$ cat config.mk
export PLATFORM = ihp-sg13g2
export DESIGN_NAME = render_scheduler
export DESIGN_NICKNAME = d
export VERILOG_FILES = /design/src/rtl/render_scheduler.sv
export SDC_FILE = /design/constraint.sdc
export NUM_CORES = 1
export LEC_CHECK = 0
export BUFFER_PORTS_ARGS = -buffer_cell sg13g2_buf_2
export CORE_ASPECT_RATIO = 1.4
export CORE_MARGIN = 25
export CORE_UTILIZATION = 46
export DETAILED_ROUTE_END_ITERATION = 10
export PLACE_DENSITY_LB_ADDON = 0.12
export RECOVER_POWER = 50
export SLEW_MARGIN = 40
export SYNTH_ARGS = -nofsm -noshare
export SYNTH_HDL_FRONTEND = slang
export SYNTH_SLANG_ARGS = --single-unit
$ cat constraint.sdc
create_clock -name clk_i -period 1.5 [get_ports clk_i]
set_input_delay 0.15 -clock clk_i [delete_from_list [all_inputs] [get_ports clk_i]]
set_output_delay 0.15 -clock clk_i [all_outputs]
set_load 0.03 [all_outputs]
$ cat src/rtl/render_scheduler.sv
// render_scheduler
//   Sequences one frame of work across three clients: game logic, then the
//   first-person view renderer, then (optionally) the minimap renderer.
//   Frame ticks that arrive while a frame is in flight are buffered once
//   (pending). Any further ticks in the same frame are counted as drops.
//   Each WAIT state has a watchdog. If a client never reports done, the
//   watchdog expires, the sticky error flag is set and the frame is closed.
//
// Handshake: the scheduler issues a one-cycle x_start_o pulse while it is in
//   state X_START. The client answers with a one-cycle x_done_i pulse. That
//   pulse is accepted only while the scheduler is in X_WAIT. A done pulse at
//   any other time, including the START cycle, is ignored.
//
// Ports
//   clk_i, rst_ni                     clock, asynchronous active-low reset
//   frame_tick_i                      one-cycle new-frame request
//   enable_map_i                      1 = run minimap after the FPV pass
//   *_start_o / *_done_i              client start pulses / done pulses
//   *_grid_x_i/*_grid_y_i             client grid addresses
//   grid_x_o/grid_y_o                 grid address of the owning client
//   fpv_vga_* / map_vga_*             client VGA write ports
//   vga_x_o/vga_y_o/vga_colour_o/vga_write_o  VGA port of the owning client
//   busy_o                            high whenever not IDLE
//   frame_count_o                     completed frames (wraps)
//   drop_count_o                      dropped ticks (saturates)
//   wdog_error_o                      sticky watchdog expiry flag
//   state_o                           current FSM state (debug)
module render_scheduler #(
    parameter int unsigned WDOG_W = 20
) (
    input  logic        clk_i,
    input  logic        rst_ni,
    input  logic        frame_tick_i,
    input  logic        enable_map_i,
    output logic        logic_start_o,
    output logic        fpv_start_o,
    output logic        map_start_o,
    input  logic        logic_done_i,
    input  logic        fpv_done_i,
    input  logic        map_done_i,
    input  logic [5:0]  logic_grid_x_i,
    input  logic [4:0]  logic_grid_y_i,
    input  logic [5:0]  fpv_grid_x_i,
    input  logic [4:0]  fpv_grid_y_i,
    input  logic [5:0]  map_grid_x_i,
    input  logic [4:0]  map_grid_y_i,
    output logic [5:0]  grid_x_o,
    output logic [4:0]  grid_y_o,
    input  logic [7:0]  fpv_vga_x_i,
    input  logic [6:0]  fpv_vga_y_i,
    input  logic [17:0] fpv_vga_colour_i,
    input  logic        fpv_vga_write_i,
    input  logic [7:0]  map_vga_x_i,
    input  logic [6:0]  map_vga_y_i,
    input  logic [17:0] map_vga_colour_i,
    input  logic        map_vga_write_i,
    output logic [7:0]  vga_x_o,
    output logic [6:0]  vga_y_o,
    output logic [17:0] vga_colour_o,
    output logic        vga_write_o,
    output logic        busy_o,
    output logic [7:0]  frame_count_o,
    output logic [7:0]  drop_count_o,
    output logic        wdog_error_o,
    output logic [2:0]  state_o
);

    typedef enum logic [2:0] {
        IDLE        = 3'd0,
        LOGIC_START = 3'd1,
        LOGIC_WAIT  = 3'd2,
        FPV_START   = 3'd3,
        FPV_WAIT    = 3'd4,
        MAP_START   = 3'd5,
        MAP_WAIT    = 3'd6,
        FRAME_END   = 3'd7
    } state_e;

    state_e              state_q, state_d;
    logic                pending_q, pending_d;
    logic [WDOG_W-1:0]   wdog_q, wdog_d;
    logic [7:0]          frame_count_q, frame_count_d;
    logic [7:0]          drop_count_q, drop_count_d;
    logic                wdog_error_q, wdog_error_d;

    logic                in_wait;
    logic                done_sel;
    logic [WDOG_W-1:0]   wdog_inc;

    always_ff @(posedge clk_i or negedge rst_ni) begin
        if (!rst_ni) begin
            state_q       <= IDLE;
            pending_q     <= 1'b0;
            wdog_q        <= '0;
            frame_count_q <= 8'd0;
            drop_count_q  <= 8'd0;
            wdog_error_q  <= 1'b0;
        end else begin
            state_q       <= state_d;
            pending_q     <= pending_d;
            wdog_q        <= wdog_d;
            frame_count_q <= frame_count_d;
            drop_count_q  <= drop_count_d;
            wdog_error_q  <= wdog_error_d;
        end
    end

    always_comb begin
        state_d       = state_q;
        pending_d     = pending_q;
        wdog_d        = wdog_q;
        frame_count_d = frame_count_q;
        drop_count_d  = drop_count_q;
        wdog_error_d  = wdog_error_q;
        in_wait       = 1'b0;
        done_sel      = 1'b0;
        wdog_inc      = wdog_q + WDOG_W'(1);

        case (state_q)
            IDLE: begin
                if (frame_tick_i || pending_q) state_d = LOGIC_START;
                // Consuming the buffered tick: a tick arriving in this same
                // cycle is buffered again instead of being dropped.
                if (pending_q) pending_d = frame_tick_i;
            end
            LOGIC_START: state_d = LOGIC_WAIT;
            LOGIC_WAIT: begin
                in_wait  = 1'b1;
                done_sel = logic_done_i;
                if (logic_done_i) state_d = FPV_START;
            end
            FPV_START: state_d = FPV_WAIT;
            FPV_WAIT: begin
                in_wait  = 1'b1;
                done_sel = fpv_done_i;
                if (fpv_done_i) state_d = enable_map_i ? MAP_START : FRAME_END;
            end
            MAP_START: state_d = MAP_WAIT;
            MAP_WAIT: begin
                in_wait  = 1'b1;
                done_sel = map_done_i;
                if (map_done_i) state_d = FRAME_END;
            end
            FRAME_END: begin
                state_d       = IDLE;
                frame_count_d = frame_count_q + 8'd1;
            end
            default: state_d = IDLE;
        endcase

        // A done pulse takes priority over expiry in the same cycle. Expiry
        // fires on the WAIT cycle in which the counter reaches all-ones.
        if (in_wait && !done_sel) begin
            wdog_d = wdog_inc;
            if (wdog_inc == '1) begin
                wdog_error_d = 1'b1;
                state_d      = FRAME_END;
            end
        end

        if (state_d == LOGIC_START || state_d == FPV_START || state_d == MAP_START)
            wdog_d = '0;

        // Only one tick is buffered. Any extra tick during a frame is a drop.
        if (state_q != IDLE && frame_tick_i) begin
            if (!pending_q) pending_d = 1'b1;
            else if (drop_count_q != 8'hFF) drop_count_d = drop_count_q + 8'd1;
        end
    end

    // Outputs decode state only, so an asynchronous reset clears them at once.
    always_comb begin
        grid_x_o     = 6'd0;
        grid_y_o     = 5'd0;
        vga_x_o      = 8'd0;
        vga_y_o      = 7'd0;
        vga_colour_o = 18'd0;
        vga_write_o  = 1'b0;
        case (state_q)
            LOGIC_START, LOGIC_WAIT: begin
                grid_x_o = logic_grid_x_i;
                grid_y_o = logic_grid_y_i;
            end
            FPV_START, FPV_WAIT: begin
                grid_x_o     = fpv_grid_x_i;
                grid_y_o     = fpv_grid_y_i;
                vga_x_o      = fpv_vga_x_i;
                vga_y_o      = fpv_vga_y_i;
                vga_colour_o = fpv_vga_colour_i;
                vga_write_o  = fpv_vga_write_i;
            end
            MAP_START, MAP_WAIT: begin
                grid_x_o     = map_grid_x_i;
                grid_y_o     = map_grid_y_i;
                vga_x_o      = map_vga_x_i;
                vga_y_o      = map_vga_y_i;
                vga_colour_o = map_vga_colour_i;
                vga_write_o  = map_vga_write_i;
            end
            default: ;
        endcase
    end

    assign logic_start_o = (state_q == LOGIC_START);
    assign fpv_start_o   = (state_q == FPV_START);
    assign map_start_o   = (state_q == MAP_START);
    assign busy_o        = (state_q != IDLE);
    assign frame_count_o = frame_count_q;
    assign drop_count_o  = drop_count_q;
    assign wdog_error_o  = wdog_error_q;
    assign state_o       = state_q;

endmodule

Yosys cells after proc, flatten, opt, wreduce, memory -nomap -nowiden --
Cells that the tools add are included.
Operators by class: $add $sub $neg 3, equality and inequality tests 12, multiplexer cells 22, reduce and logical (&&, ||, !) cells 15
Operators with widths (count):
- 20-bit 2-to-1 mux | 2
- 18-bit one-hot mux with 2 select lines | 1
- 3-bit one-hot mux with 8 select lines | 1
- 20-bit by 1-bit adder with 20-bit output (second input constant) | 1
- 20-bit equality test (second input constant) | 1
- 3-bit 2-to-1 mux | 6
- 6-bit one-hot mux with 3 select lines | 1
- 8-bit by 1-bit adder with 8-bit output (second input constant) | 2
- 8-bit one-hot mux with 2 select lines | 1
- 3-bit equality test (second input constant) | 5
- 5-bit one-hot mux with 3 select lines | 1
- 7-bit one-hot mux with 2 select lines | 1
- 3-bit by 2-bit equality test with 1-bit output (second input constant) | 3
- 8-bit != test (second input constant) | 1
- 3-bit by 1-bit equality test with 1-bit output (second input constant) | 2
- 2-bit OR reduction | 3
- 1-bit 2-to-1 mux | 5
- 3-bit zero test | 1
- 1-bit logical OR | 3
- 1-bit one-hot mux with 3 select lines | 1
- 3-bit AND reduction | 1
- 3-bit nonzero test | 1
- 3-bit OR reduction | 1
- 1-bit logical AND | 2
- other kinds (5) | 5
Word-level totals: register bits after elaboration 41, bits of input ports 108, output and inout port bits 69

Depth between registers and ports, before layout --
Gate-level depths: netlist of the first run.
depth in word-level cells 9, gate-level depth with buffers 7

Worst setup path before layout of the first run --
Ideal clock, no wire load.
path type reg-to-output, start point register state_q[1] (netlist: state_o[1]), end point output vga_colour_o[10], data arrival time 1250 ps, slack 100 ps, cell stages (with the launch flop) 8, buffers on the path 2, cell sequence dfrbpq_1 nand2_1 nor2_1 a21o_1 buf_2 buf_1 a22oi_1 inv_1
Between the ends: longest elaborated chain between the ends 3
Ends and longest elaborated chain:
- from (decl) | RTL line 79 | state_e state_q, state_d;
- from (signal assigned) | RTL line 99 | state_q <= state_d;
- 3-bit by 2-bit equality test with 1-bit output
- named net fpv_start_o | RTL line 36 | output logic fpv_start_o,
- 2-bit OR reduction | RTL line 179 | case (state_q)
- 18-bit one-hot mux with 2 select lines | RTL line 179
- to (decl) | RTL line 59 | output logic [17:0] vga_colour_o,
The timed path passes the listed nets, and every way through them passes these cells.

Worst setup path after layout of the first run --
start point register state_q[2] (netlist: state_o[2]), end point output vga_y_o[0]
Between the ends: longest elaborated chain between the ends 3
Ends and longest elaborated chain:
- 3-bit equality test / 3-bit by 2-bit equality test with 1-bit output (equally long branches) | RTL line 179
- 2-bit OR reduction | RTL line 179
- 7-bit one-hot mux with 2 select lines (*) | RTL line 179
- to (decl) | RTL line 58 | output logic [6:0] vga_y_o,
Every way passes the cells marked *; elsewhere a longest branch is shown, timed or not.

==> results.tsv, run 1 <==
stage	metric	value	unit
global_routing	largest net degree at the start of global routing	9	
place	GPL Wtd Cong	0.640	
route	WL final	15.1	mm
worst_setup_path	Worst Path Required	1.35	ns
layout	share of layout cells above drive strength 1	0.328	
layout	Final #Nets	645	
clock_network	H-tree depth	3	
synthesis	Netlist cell types	31	
worst_setup_path	arrival time worst endpoint	1.25	ns
synthesis	ranking of synthesized cells by area	dfrbpq_1, a22oi_1, xnor2_1	
global_routing	first-pass GRT wire length	21.9	mm
synthesis	largest area contributor in the netlist	dfrbpq_1	
synthesis	share of the synthesized area in the top cell type	0.410	
synthesis	top cells by instance count after synthesis	inv_1, a22oi_1, dfrbpq_1, xnor2_1, nor2_1	
power_and_ir_drop	P_sw	2.54	mW
worst_setup_path	Crit Path Category	register to output port	
sta	clock skew	0.00517	ns
floorplan	IO Pins	177	
run	max cap viols	0	
floorplan	Die Width	137	um
synthesis	Yosys reg bits	41	
power_and_ir_drop	Pwr Total	5.75	mW
sta	Slew @ Worst Pin	0.256	ns
worst_setup_path	CP startpoint kind	register	
global_routing	vias in the first global route	3009	
floorplan	initial core utilization	0.484	
power_and_ir_drop	leak pwr	254	nW
synthesis	top-count cell post-synth	inv_1	
route	DRT Pass-1 Iters	4	
sta	Setup WS post-layout	0.104	ns
floorplan	Die ar.	23600	um2
sta	Achievable Freq	0.716	GHz
clock_network	CTS sink cnt	41	
sta	RSZ-0062 raised after global routing	false	
clock_network	Worst-path clk slew	0.04	ns
synthesis	Ys Warns	1	
power_and_ir_drop	clock network power share	0.083	
layout	Final Util	0.665	
power_and_ir_drop	Power Density	854	nW/um2
floorplan	Die Height	172	um
global_routing	GRT Overall Usage	0.0857	
place	DP HPWL	13.1	mm
sta	endpoints failing hold	0	
synthesis	Synth Net Count	442	
power_and_ir_drop	Sw Ratio	0.442	
layout	Area Growth Syn to Fin	37.4	%
sta	Fin Hold WS	0.108	ns
sta	Slew HR	0.898	
global_routing	GR Overflow Total	0	
sta	final critical-path share of the clock period	0.931	
sta	post-route setup TNS	0	ns
power_and_ir_drop	logic gate share of total power	0.579	
layout	Filler cells	514	
power_and_ir_drop	Seq pwr share	0.338	
sta	Slew Limit Fails	0	
place	IO Port Bufs	176	
synthesis	Syn Inst Count	334	
floorplan	total core area	10100	um2
clock_network	Clock Latency Late Sink	0.23	ns
clock_network	CTS tree	done	
route	DRC Markers	0	
sta	crit path time final	1.40	ns
route	Initial DRC Count	199	
clock_network	CTS root buf	buf_4	
synthesis	Synth Area per Inst	14.7	um2
synthesis	Most used DFF post-synth	dfrbpq_1	
power_and_ir_drop	internal power	3.21	mW
route	Wirelength per Cell	27.8	um
route	Vias/cell	5.39	
clock_network	cts bufs inserted	9	
global_routing	antenna violations before repair	0	
route	Final ANT Viol Nets	0	
power_and_ir_drop	worst vdd ir	21.2	mV
route	via count	2919	
layout	antenna fix cells	0	
floorplan	Well-Tap Cells	0	
sta	max-fanout violation count	0	
synthesis	Synth Cell Area	4900	um2
status	status	finished clean	
synthesis	register area share after synthesis	0.410	
floorplan	placement row count	31	
place	Place WS	0.142	ns
worst_setup_path	largest fanout on the critical path	8	
clock_network	clk buf depth	2	
sta	endpoints failing setup	0	
worst_setup_path	CP Capture Type	output port	
hold_path	Hold WC Path Type	input pin to register	
[cells in the final DEF (no fill, tap or decap), types with 6 or more instances in the layout]
master	Yosys	final
o21ai_1	6	6
inv_1	55	62
nand3_1	9	9
mux2_1	14	14
nor2_1	27	26
buf_1	14	54
xnor2_1	29	29
nor4_1	14	14
dfrbpq_1	41	38
nand4_1	6	6
nand2_1	20	20
buf_4	1	9
nor3_1	9	9
buf_2	4	158
a22oi_1	45	45
[kinds of logic (layout without fill, tap and decap cells)]
family                 after synthesis  in the layout  synth area share
AO/OA/AOI/OAI                       57             57             0.123
XOR/XNOR                            33             33            0.0978
buffers and inverters               76            284             0.102
flip-flops                          41             41             0.410
multiplexers                        14             14            0.0519
AND/OR/NAND/NOR                    113            113             0.215
[worst max-delay path, stage by stage, from the launching register on]
cell      delay, ns
dfrbpq_2       0.23
buf_2          0.13
a21o_2         0.18
buf_8          0.10
buf_2          0.12
a22oi_1        0.10
inv_1          0.04
buf_2          0.12
[power by group through the flow]
stage | logic [mW] | registers [mW] | clock network, mW
6_report | 3.33 | 1.94 | 0.476
5_1_grt | 3.61 | 1.97 | 0.527
4_1_cts | 3.37 | 1.93 | 0.494
3_5_place_dp | 3.35 | 1.95 | 0
3_3_place_gp | 3.32 | 1.94 | 0
2_1_floorplan | 2.00 | 2.08 | 0
[flip-flops by register name, summed over array words and instances, names as in the netlist]
signal and flops:
pending_q 1, wdog_q 20, wdog_error_o 1, drop_count_o 8, state_o 3, frame_count_o 8
[repair_timing]
action                     in CTS  in global routing
pin swaps                       0                  0
hold buffers                    0                  0
gates resized for setup         3                  6
setup endpoints to repair      32                 39
cloned                          0                  0
setup buffers                   0                  1
[worst paths after layout]
path	to	startpoint	slack, ns	depth (start not counted)
setup / recovery	vga_y_o[0]	state_o[2]	0.10	7
hold / removal	pending_q	frame_tick_i	0.11	3
setup reg to reg	wdog_q[12]	state_o[2]	0.19	8
hold reg to reg	frame_count_o[7]	frame_count_o[7]	0.28	1
max in group asynchronous	wdog_q[12]	rst_ni	0.76	3
min in group asynchronous	state_o[1]	rst_ni	0.22	1
[per-layer routing]
layer | vias up | share of wire | GRT usage | wire length [um]
Metal1 | 1578 | - | - | -
Metal2 | 1273 | 0.43 | 0.184 | 6400
Metal3 | 68 | 0.54 | 0.161 | 8160
Metal4 | 0 | 0.032 | 0 | 488
Metal5 | - | 0 | 0 | 0
[metrics by stage]
step / instance area [um2] / instances
floorplan: 4900 / 334
global placement: 6590 / 525
detailed placement: 6590 / 525
CTS: 6760 / 541
global route: 6730 / 542
finish: 6730 / 542
[cell type report]
type / count / area, um2 / area share
Clock buffer: 9 / 131 / 0.0194
Clock inverter: 7 / 38.1 / 0.00566
Inverter: 55 / 299 / 0.0445
Multi-Input combinational cell: 217 / 2400 / 0.356
Sequential cell: 41 / 2010 / 0.299
Timing Repair Buffer: 213 / 1850 / 0.275
Note: power is estimated with default switching activity, not from simulation.
==> inputs of run 2 (changes only) <==
--- a/config.mk
+++ b/config.mk
@@ -13,4 +13,5 @@
 export PLACE_DENSITY_LB_ADDON = 0.12
 export RECOVER_POWER = 50
+export SETUP_SLACK_MARGIN = 0.5
 export SLEW_MARGIN = 40
 export SYNTH_ARGS = -nofsm -noshare
==> constraint.sdc (replaced) <==
create_clock -name clk_i -period 1.5 [get_ports clk_i]
set_input_delay 0.225 -clock clk_i [delete_from_list [all_inputs] [get_ports clk_i]]
set_output_delay 0.225 -clock clk_i [all_outputs]
set_load 0.03 [all_outputs]
==> results.tsv, run 2 (synthesized netlist as in run 1, its figures left out) <==
stage	metric	value	unit
clock_network	CTS tree	done	
sta	clock skew	0.0104	ns
route	DRC Markers	0	
sta	RSZ-0062 raised after global routing	true	
route	Initial DRC Count	455	
clock_network	Post-CTS Hold Buffers	0	
layout	commonest non-fill, non-tap cell in the layout	buf_2	
sta	Slew @ Worst Pin	0.296	ns
place	GPL Wtd Cong	0.638	
layout	Final Util	0.880	
clock_network	clk buf depth	2	
clock_network	Worst-path clk slew	0.05	ns
global_routing	antenna violations before repair	0	
clock_network	cts bufs inserted	9	
route	via count	3929	
global_routing	GR Overflow Total	0	
sta	endpoints failing setup	0	
clock_network	Clock Latency Late Sink	0.24	ns
sta	crit path time final	1.49	ns
sta	Setup WS post-layout	0.00954	ns
clock_network	H-tree depth	3	
worst_setup_path	CP startpoint kind	register	
power_and_ir_drop	Power Density	988	nW/um2
sta	endpoints failing hold	0	
route	DRT Pass-1 Iters	4	
sta	Achievable Freq	0.671	GHz
sta	max-fanout violation count	0	
worst_setup_path	RR Startpoint	state_o[2]	
floorplan	IO Pins	177	
worst_setup_path	largest fanout on the critical path	8	
power_and_ir_drop	leak pwr	195	nW
floorplan	total core area	10100	um2
global_routing	first-pass GRT wire length	26.4	mm
layout	share of layout cells above drive strength 1	0.539	
worst_setup_path	CP Capture Type	output port	
sta	Slew Limit Fails	0	
layout	Area Growth Syn to Fin	82.0	%
worst_setup_path	crit path launch	state_o[1]	
hold_path	Hold WC Path Type	input pin to register	
global_routing	vias in the first global route	3326	
hold_path	Hold Crit Start	frame_tick_i	
layout	max FFs per register	20	
worst_setup_path	arrival time worst endpoint	1.27	ns
floorplan	Die Width	137	um
layout	Top reg by flops	wdog_q	
global_routing	GRT Overall Usage	0.103	
floorplan	Well-Tap Cells	0	
power_and_ir_drop	worst vdd ir	13.2	mV
layout	antenna fix cells	0	
floorplan	placement row count	31	
worst_setup_path	Worst Path Required	1.27	ns
route	Wirelength per Cell	38.2	um
status	status	finished clean	
route	Final ANT Viol Nets	0	
place	Place WS	0.184	ns
clock_network	CTS sink cnt	41	
global_routing	largest net degree at the start of global routing	9	
layout	most frequent cells in the layout	buf_2, buf_8, buf_1, a22oi_1, inv_2	
floorplan	initial core utilization	0.484	
worst_setup_path	Crit Path Category	register to output port	
run	max cap viols	0	
place	DP HPWL	13.1	mm
place	IO Port Bufs	176	
route	Vias/cell	6.58	
layout	Final #Nets	700	
sta	Slew HR	0.882	
sta	final critical-path share of the clock period	0.994	
floorplan	Die Height	172	um
sta	Fin Hold WS	0.218	ns
power_and_ir_drop	Pwr Total	8.80	mW
route	WL final	22.8	mm
clock_network	CTS root buf	buf_4	
floorplan	Die ar.	23600	um2
## run 2: timing repair
action / CTS / global route
resized for setup: 144 / 71
pin swaps: 33 / 43
cloned: 0 / 0
setup endpoints to repair: 87 / 91
hold endpoints to repair: 0 / 0
setup buffers: 34 / 19
## run 2: path summary, 6_finish.rpt
path | end | slack, ns | cells after the start
max in group asynchronous | frame_count_o[3] | 0.79 | 3
hold / removal | pending_q | 0.22 | 3
setup reg to reg | wdog_q[7] | 0.05 | 9
hold reg to reg | drop_count_o[2] | 0.30 | 1
min in group asynchronous | pending_q | 0.26 | 1
setup / recovery | vga_y_o[3] | 0.01 | 9
## run 2: cell type report
| class | instances | area, um2 |
|---|---|---|
| fill | 275 | 1210 |
| multi-input combinational | 217 | 2680 |
| clock inverter | 7 | 38.1 |
| sequential | 41 | 2020 |
| clock buffer | 9 | 131 |
| timing repair buffer | 268 | 3660 |
| inverter | 55 | 381 |
## run 2: per-layer routing
layer / track usage / wire (um) / up-vias / part of all wire
Metal3: 0.140 / 8300 / 289 / 0.36
Metal4: 0.000197 / 2140 / 2 / 0.094
Metal5: 0 / 1 / - / 0.000044
Metal1: - / - / 1692 / -
Metal2: 0.291 / 12400 / 1946 / 0.54
## run 2: metrics by stage
| step | TNS (ns) | instances | instance area, um2 |
|---|---|---|---|
| finish | 0 | 597 | 8910 |
| global route | -0.234 | 597 | 8910 |
| CTS | 0 | 578 | 8200 |
| detailed placement | 0 | 528 | 6840 |
| global placement | 0 | 528 | 6840 |
| floorplan | 0 | 334 | 5420 |
## run 2: critical path: stages, from the launching register on
cell	delay, ns
dfrbpq_2	0.22
nand2_2	0.05
nor2_2	0.03
a21o_2	0.15
buf_1	0.09
buf_8	0.09
buf_16	0.07
a22oi_1	0.14
inv_2	0.07
buf_8	0.09
## run 2: power by group
group | internal [mW] | switching [mW] | total [mW]
logic | 3.26 | 3.04 | 6.31
clock network | 0.235 | 0.291 | 0.527
registers | 1.79 | 0.180 | 1.97
total | 5.29 | 3.52 | 8.80
==> inputs of run 3 (changes only) <==
Settings changed: PLACE_DENSITY_LB_ADDON 0.12 to 0.15.
Clock period 1.5 ns to 1.4 ns, I/O delays scaled along.
==> results.tsv, run 3 (synthesized netlist as in run 1, its figures left out) <==
stage	metric	value	unit
status	status	finished with violations	
status	violations in the final reports	negative setup slack	
global_routing	antenna violations before repair	0	
sta	Slew Limit Fails	0	
worst_setup_path	Crit Path Category	register to output port	
route	Vias/cell	6.65	
route	Top Metal Used	Metal5	
worst_setup_path	CP startpoint kind	register	
sta	max-fanout violation count	0	
worst_setup_path	arrival time worst endpoint	1.32	ns
sta	Fin Hold WS	0.209	ns
global_routing	GRT Overall Usage	0.111	
sta	RSZ-0062 raised after global routing	true	
clock_network	clk buf depth	2	
worst_setup_path	RR Startpoint	state_o[0]	
route	via count	4068	
worst_setup_path	Worst Path Required	1.19	ns
floorplan	Well-Tap Cells	0	
clock_network	CTS root buf	buf_4	
worst_setup_path	crit path launch	state_o[0]	
layout	Final Util	0.888	
place	IO Port Bufs	176	
layout	max FFs per register	20	
floorplan	IO Pins	177	
layout	commonest non-fill, non-tap cell in the layout	buf_2	
sta	Achievable Freq	0.655	GHz
sta	post-route setup TNS	-1.93	ns
place	DP HPWL	13.4	mm
power_and_ir_drop	worst vdd ir	13.1	mV
power_and_ir_drop	Power Density	1070	nW/um2
worst_setup_path	largest fanout on the critical path	7	
layout	Final #Nets	715	
route	DRC Markers	0	
sta	endpoints failing hold	0	
floorplan	initial core utilization	0.484	
worst_setup_path	slowest stage delay, CP	0.23	ns
route	Initial DRC Count	465	
global_routing	GR Overflow Total	0	
clock_network	CTS tree	done	
clock_network	cts bufs inserted	9	
hold_path	Hold Crit Start	frame_tick_i	
sta	Setup WS post-layout	-0.126	ns
layout	share of layout cells above drive strength 1	0.557	
floorplan	Die Height	172	um
route	Final ANT Viol Nets	0	
floorplan	total core area	10100	um2
layout	antenna fix cells	0	
route	WL final	23.7	mm
route	DRT Pass-1 Iters	5	
power_and_ir_drop	leak pwr	198	nW
sta	endpoints failing setup	40	
worst_setup_path	CP cell instances	nand2_2 -> nor2_2 -> a21o_2 -> buf_8 -> buf_8 -> a22oi_1 -> inv_2 -> buf_8	
worst_setup_path	CP Capture Type	output port	
worst_setup_path	Most common cell on crit path	buf_8	
layout	Area Growth Syn to Fin	83.4	%
floorplan	Die Width	137	um
global_routing	largest net degree at the start of global routing	9	
layout	most frequent cells in the layout	buf_2, buf_8, buf_1, inv_2, a22oi_1	
worst_setup_path	CP max stage cell	dfrbpq_2	
sta	final critical-path share of the clock period	1.09	
route	Wirelength per Cell	38.7	um
layout	Top reg by flops	wdog_q	
hold_path	Hold WC Path Type	input pin to register	
route	WL Metal3	9.34	mm
clock_network	Worst-path clk slew	0.05	ns
clock_network	H-tree depth	3	
route	WL Metal4	2.58	mm
floorplan	placement row count	31	
sta	clock skew	0.00926	ns
run	max cap viols	0	
place	Place WS	0.0953	ns
clock_network	Clock Latency Late Sink	0.23	ns
global_routing	first-pass GRT wire length	28.4	mm
clock_network	CTS sink cnt	41	
route	Metal2 Routed Length	11.8	mm
floorplan	Die ar.	23600	um2
sta	Slew HR	0.898	
global_routing	vias in the first global route	3437	
sta	Slew @ Worst Pin	0.255	ns
sta	crit path time final	1.53	ns
place	GPL Wtd Cong	0.658	
-- run 3: cell types whose count changed in the layout (fill, tap and decap cells not counted), moves of 3 or more --
cell and delta:
buf_1 -5, buf_16 -6, buf_2 +14, buf_8 +10, dfrbpq_1 -4, dfrbpq_2 +4, nor2_1 +3, nor2_2 -3
-- run 3: metrics by stage --
step | power (mW) | area (um2) | std cells
floorplan | 5.06 | 5440 | 334
global placement | 5.93 | 6900 | 529
detailed placement | 5.99 | 6900 | 529
CTS | 8.21 | 8410 | 599
global route | 9.92 | 8990 | 612
finish | 9.61 | 8990 | 612
-- run 3: worst max-delay path: cells and delay by family (launching register included) --
family / cells / cell delay [ns]
DFF: 1 / 0.23
AOI/OAI and AO/OA: 2 / 0.36
and+or+nand+nor: 2 / 0.11
buffers and inverters: 4 / 0.39
-- run 3: metal layers --
metal / GRT usage / up-vias
Metal5: 0 / -
Metal4: 0.00216 / 5
Metal3: 0.158 / 350
Metal2: 0.303 / 1984
Metal1: - / 1729
-- run 3: power by group --
group	switching [mW]	internal, mW
combinational	3.37	3.59
clock	0.301	0.252
sequential	0.170	1.92
-- run 3: timing repair --
action / CTS / global route
hold buffers: 0 / 0
setup endpoints to repair: 86 / 92
setup buffers: 54 / 13
resized for setup: 141 / 71
pin swaps: 55 / 33
-- run 3: path summary, 6_finish.rpt --
kind	to	slack, ns	depth (start not counted)
worst min register to register	drop_count_o[5]	0.30	1
worst max register to register	state_o[1]	-0.10	17
min in group asynchronous	wdog_q[10]	0.29	1
max in group asynchronous	state_o[0]	0.79	2
worst min-delay path	pending_q	0.21	3
worst max-delay path	vga_y_o[6]	-0.13	8
-- run 3: layout make-up --
class                           count  area [um2]
Timing Repair Buffer              283        3750
Multi-Input combinational cell    217        2660
Sequential cell                    41        2030
Fill cell                         237        1140
Inverter                           55         383
Clock buffer                        9         131
Clock inverter                      7        38.1
